==> src/rtl/mult_pkg.sv <==
// Shared widths for the unsigned multiplier datapath.
package mult_pkg;
  localparam int OP_W   = 32;
  localparam int PROD_W = 64;
endpackage

==> src/rtl/full_adder.sv <==
// One-bit full adder used as the 3:2 cell of the reduction tree.
// Ports:
//   a, b, cin : input bits of equal weight
//   sum       : output bit, same weight as the inputs
//   cout      : output bit, weight doubled
module full_adder (
  input  logic a,
  input  logic b,
  input  logic cin,
  output logic sum,
  output logic cout
);

  assign sum  = a ^ b ^ cin;
  assign cout = (a & b) | (a & cin) | (b & cin);

endmodule

==> src/rtl/create.sv <==
// Unsigned 32x32 -> 64-bit Wallace-tree multiplier with a registered product.
// The AND-array partial products are reduced by carry-save stages to two rows,
// which a carry-propagate adder combines in front of the single output register.
// Ports:
//   clk : clock, rising edge
//   rst : asynchronous active-high reset, clears s
//   a   : multiplicand, unsigned
//   b   : multiplier, unsigned
//   s   : a*b, registered (one cycle latency, one result per cycle)
module create
  import mult_pkg::*;
(
  input  logic              clk,
  input  logic              rst,
  input  logic [OP_W-1:0]   a,
  input  logic [OP_W-1:0]   b,
  output logic [PROD_W-1:0] s
);

  localparam int N_STAGES = 8;

  // Rows left after st stages: each group of 3 rows becomes 2, leftovers pass.
  // Gives 32, 22, 15, 10, 7, 5, 4, 3, 2.
  function automatic int rows_at(input int st);
    int n;
    n = OP_W;
    for (int i = 0; i < st; i++) n = 2 * (n / 3) + (n % 3);
    return n;
  endfunction

  // rows[st][r] is row r entering stage st; entries past the live row count are tied to 0.
  logic [PROD_W-1:0] rows [0:N_STAGES][0:OP_W-1];

  for (genvar i = 0; i < OP_W; i++) begin : g_pp
    assign rows[0][i] = {{OP_W{1'b0}}, a & {OP_W{b[i]}}} << i;
  end

  for (genvar st = 0; st < N_STAGES; st++) begin : g_stage
    localparam int N_IN  = rows_at(st);
    localparam int N_GRP = N_IN / 3;
    localparam int N_OUT = rows_at(st + 1);

    for (genvar k = 0; k < N_GRP; k++) begin : g_csa
      logic [PROD_W-1:0] sum_row;
      logic [PROD_W-2:0] cry_row;

      for (genvar bt = 0; bt < PROD_W - 1; bt++) begin : g_bit
        full_adder u_fa (
          .a   (rows[st][3*k][bt]),
          .b   (rows[st][3*k+1][bt]),
          .cin (rows[st][3*k+2][bt]),
          .sum (sum_row[bt]),
          .cout(cry_row[bt])
        );
      end

      // A carry out of the top column has weight 2^64; the sum is kept
      // modulo 2^64 and the true product always fits, so only the sum is needed.
      assign sum_row[PROD_W-1] = rows[st][3*k][PROD_W-1] ^ rows[st][3*k+1][PROD_W-1]
                               ^ rows[st][3*k+2][PROD_W-1];

      assign rows[st+1][2*k]   = sum_row;
      assign rows[st+1][2*k+1] = {cry_row, 1'b0};
    end

    for (genvar r = 3 * N_GRP; r < N_IN; r++) begin : g_pass
      assign rows[st+1][r - N_GRP] = rows[st][r];
    end

    for (genvar r = N_OUT; r < OP_W; r++) begin : g_zero
      assign rows[st+1][r] = '0;
    end
  end

  logic [PROD_W-1:0] prod;

  assign prod = rows[N_STAGES][0] + rows[N_STAGES][1];

  always_ff @(posedge clk or posedge rst) begin
    if (rst) s <= '0;
    else     s <= prod;
  end

endmodule

==> config.mk <==
export PLATFORM = asap7
export DESIGN_NAME = create
export DESIGN_NICKNAME = d
export VERILOG_FILES = /design/src/rtl/mult_pkg.sv /design/src/rtl/full_adder.sv /design/src/rtl/create.sv
export SDC_FILE = /design/constraint.sdc
export NUM_CORES = 2
export LEC_CHECK = 0
export ABC_AREA = 1
export BUFFER_PORTS_ARGS = -buffer_cell BUFx4_ASAP7_75t_R
export CORE_MARGIN = 1.5
export CORE_UTILIZATION = 50
export CORNER = WC
export CTS_BUF_LIST = BUFx8_ASAP7_75t_R
export CTS_CLUSTER_SIZE = 28
export DETAILED_ROUTE_END_ITERATION = 7
export HOLD_SLACK_MARGIN = 3.0
export PLACE_DENSITY = 0.69
export SLEW_MARGIN = 20
export SYNTH_ARGS = -nofsm -noshare
export SYNTH_HDL_FRONTEND = slang
export SYNTH_SLANG_ARGS = --single-unit
==> constraint.sdc <==
# times in ps, capacitances in fF
create_clock -name clk -period 1870 [get_ports clk]
set_input_delay 374 -clock clk [delete_from_list [all_inputs] [get_ports clk]]
set_output_delay 374 -clock clk [all_outputs]
set_load 1 [all_outputs]
==> impl_metrics.py <==
metrics = {
    "setup_path": {
        "cp_common_cell": "FAx1",
        "max_stage_delay_ps": 136,
        "worstPathRequired_ps": 1918,
        "critical_path.startpoint": "b[23]",
        "worstSetupPathType": "input pin to flip-flop",
        "critPathLaunchType": "input pin",
        "cp_slowest_cell": "FAx1",
        "cp-end-kind": "flip-flop",
        "cp_max_fo": 25,
        "cp.arrival_ps": 1878,
    },
    "clocking": {
        "root_buffer": "BUFx8",
        "cts_tree": "built",
        "max-clock-path-buffers": 2,
        "cts.clk_slew.worst_paths_ps": 23,
        "clock_sinks": 64,
        "cts_made_buffers": 9,
        "htree_levels": 3,
    },
    "route": {
        "dr_total_vias": 32649,
        "antenna_left": 0,
        "via_per_inst": 6.704,
        "wl_per_cell_um": 2.110,
        "first_iter_violations": 823,
        "drc_errors": 0,
        "routed_wl_mm": 10.28,
        "drt-pass1-iter-count": 4,
    },
    "die": {
        "row_count": 112,
        "die_w_um": 33.63,
        "die_h_um": 33.63,
        "die_area_sq_mm": 0.001131,
        "core_area_sq_um": 924.3,
        "ios": 130,
        "start_util_pct": 50.74,
    },
    "place": {
        "gp_congestion": 0.6273,
        "port-buffer-count": 129,
        "placed_area_sq_um": 510.5,
        "dpl.hpwl_mm": 9.455,
        "dpl_worst_slack_ps": -70.44,
    },
    "cells_and_area": {
        "fin_nets": 5506,
        "regMostFlops": "s",
        "fin_area_sq_um": 513.9,
        "diodes": 0,
        "reg_top3": "s x64",
        "drive_gt1_share_pct": 31.71,
        "area_delta_synth_final_pct": 9.572,
        "largest_reg_flops": 64,
    },
    "run": {
        "cap_violations": 0,
    },
    "global_routing": {
        "grt_use_total_pct": 11.47,
        "grt_max_degree": 40,
        "grt_pass1_wl_mm": 16.68,
        "overflow": 0,
        "grt_pass1_vias": 31246,
    },
    "sta": {
        "layout_min_cycle_time_ps": 1830,
        "slew_headroom_pct": 32.34,
        "hold_viol_final": 0,
        "tightest_slew_ps": 216.5,
        "timing.fmax_mhz": 546.4,
        "layout_setup_ws_ps": 39.97,
        "fin_crit_sh_pct": 97.86,
        "rsz0062_at_grt": "false",
        "slew_violations": 0,
        "finalSetupViolCount": 0,
    },
    "synth": {
        "synth-xor-area-share_pct": 9.799,
        "synthAdderAreaFrac_pct": 37.56,
        "synth_flop_cell": "DFFASRHQNx1",
        "synth_comb_area_leader": "adder cells",
        "synthDistinctLibCells": 38,
        "ys_seq_area_share_pct": 5.173,
        "yosys.area_share.simple_pct": 27.59,
        "synth-seq-cells": 64,
        "synth_compound_area_share_pct": 7.144,
        "avgSynthCellArea_sq_um": 0.1115,
        "synth_area_sq_um": 469.0,
        "syn_inst": 4206,
        "async_flop_share_pct": 100.0,
        "yosysWarnings": 1,
    },
    "status": {
        "run_status": "finished, final reports clean",
    },
    "min_path": {
        "hold_path.class": "input pin to asynchronous set/reset pin",
    },
}
cell usage in the layout, fill, tap and decap left out, types with 5 or more instances in the layout:
cell type	synthesis	final
INVx1	997	994
BUFx8	0	10
OR2x2	11	11
OA21x2	39	39
BUFx6f	2	49
OR3x1	16	16
AND2x2	554	551
AOI21x1	58	58
AO21x1	143	143
AOI22x1	5	5
BUFx3	1	98
AO22x1	11	11
BUFx5	0	12
BUFx2	212	233
NAND2x2	6	8
DFFASRHQNx1	64	64
AO221x1	5	5
OAI21x1	44	44
NAND2x1	660	658
AND3x1	50	50
BUFx4	0	121
BUFx4f	0	6
INVx2	4	6
XNOR2x2	64	64
MAJx2	11	11
NOR3x1	11	11
XOR2x2	216	216
OA211x2	6	6
NOR2x1	125	125
FAx1	856	856
TIEHIx1	1	64
NAND3x1	12	12
layer usage:
metal | wire length [um] | track usage (%)
M3 | 5127 | 23.18
M6 | 0 | 0
M5 | 154 | 1.277
M4 | 1562 | 2.902
M2 | 3434 | 28.56
M7 | 0 | 0
Yosys cell counts, drive strengths merged (2+ instances only):
master        n  area share, %
INV        1001            9.3
FA          856             37
NAND2       666             12
AND2        554             10
XOR2        218            7.5
BUF         215            3.4
AO21        143            2.7
NOR2        127            2.4
XNOR2        68            2.3
DFFASRHQN    64            5.2
AOI21        58            1.4
AND3         51           0.98
OAI21        44            1.1
OA21         39           0.85
OR3          16           0.30
NAND3        12           0.41
AO22         11           0.31
MAJ          11           0.31
NOR3         11           0.38
OR2          11           0.21
OA211         6           0.15
AO221         5           0.16
AOI22         5           0.16
AO32          4          0.099
AOI221        4           0.17
OR5           2          0.050
logic make-up after synthesis:
logic type               Yosys count
AND/OR/NAND/NOR                 1452
buffers and inverters           1216
adder cells (fa/ha/maj)          867
AO/OA/AOI/OAI                    320
XOR/XNOR                         286
flip-flops                        64
other                              1
critical path: cells and delay by family:
kind,cells,cell delay (ps)
AO/OA/AOI/OAI,2,60
AND/OR/NAND/NOR,8,281
adder cells (fa/ha/maj),7,798
buffers and inverters,6,193
XOR/XNOR,3,150
area by class of cell:
cell class,instances,area [sq um]
Timing Repair Buffer,519,47.15
Fill cell,5095,410.4
Inverter,1001,43.90
Multi-Input combinational cell,2925,385.3
Clock buffer,10,1.750
Tap cell,281,8.194
Tie cell,64,2.799
Sequential cell,64,24.26
Clock inverter,6,0.5249
path summary, 6_finish.rpt:
path	end	depth (start not counted)
min	s[31]$_DFF_PP0_	2
min in group clk	s[0]$_DFF_PP0_	2
max	s[50]$_DFF_PP0_	26
max in group asynchronous	s[59]$_DFF_PP0_	3
stage by stage:
stage / utilization (%) / hold slack (ps) / setup TNS [ps] / std cells
finish: 55.60 / 344.1 / 0 / 4870
global route: 55.60 / 346.6 / 0 / 4870
CTS: 55.48 / 345.6 / 0 / 4863
detailed placement: 55.24 / 438.0 / -845.3 / 4847
global placement: 55.24 / 438.3 / -679.4 / 4847
floorplan: - / 410.8 / 0 / 4269
repair_timing:
| item | 4_1_cts | 5_1_grt |
|---|---|---|
| endpoints found under the hold margin | 0 | 0 |
| endpoints found under the setup margin | 0 | 15 |
| setup buffers | 0 | 8 |
| gates resized for setup | 0 | 17 |
| hold buffers | 0 | 0 |
Power is not shown: default switching activity piles up to over one toggle a cycle in this logic, so the estimate is an artifact.
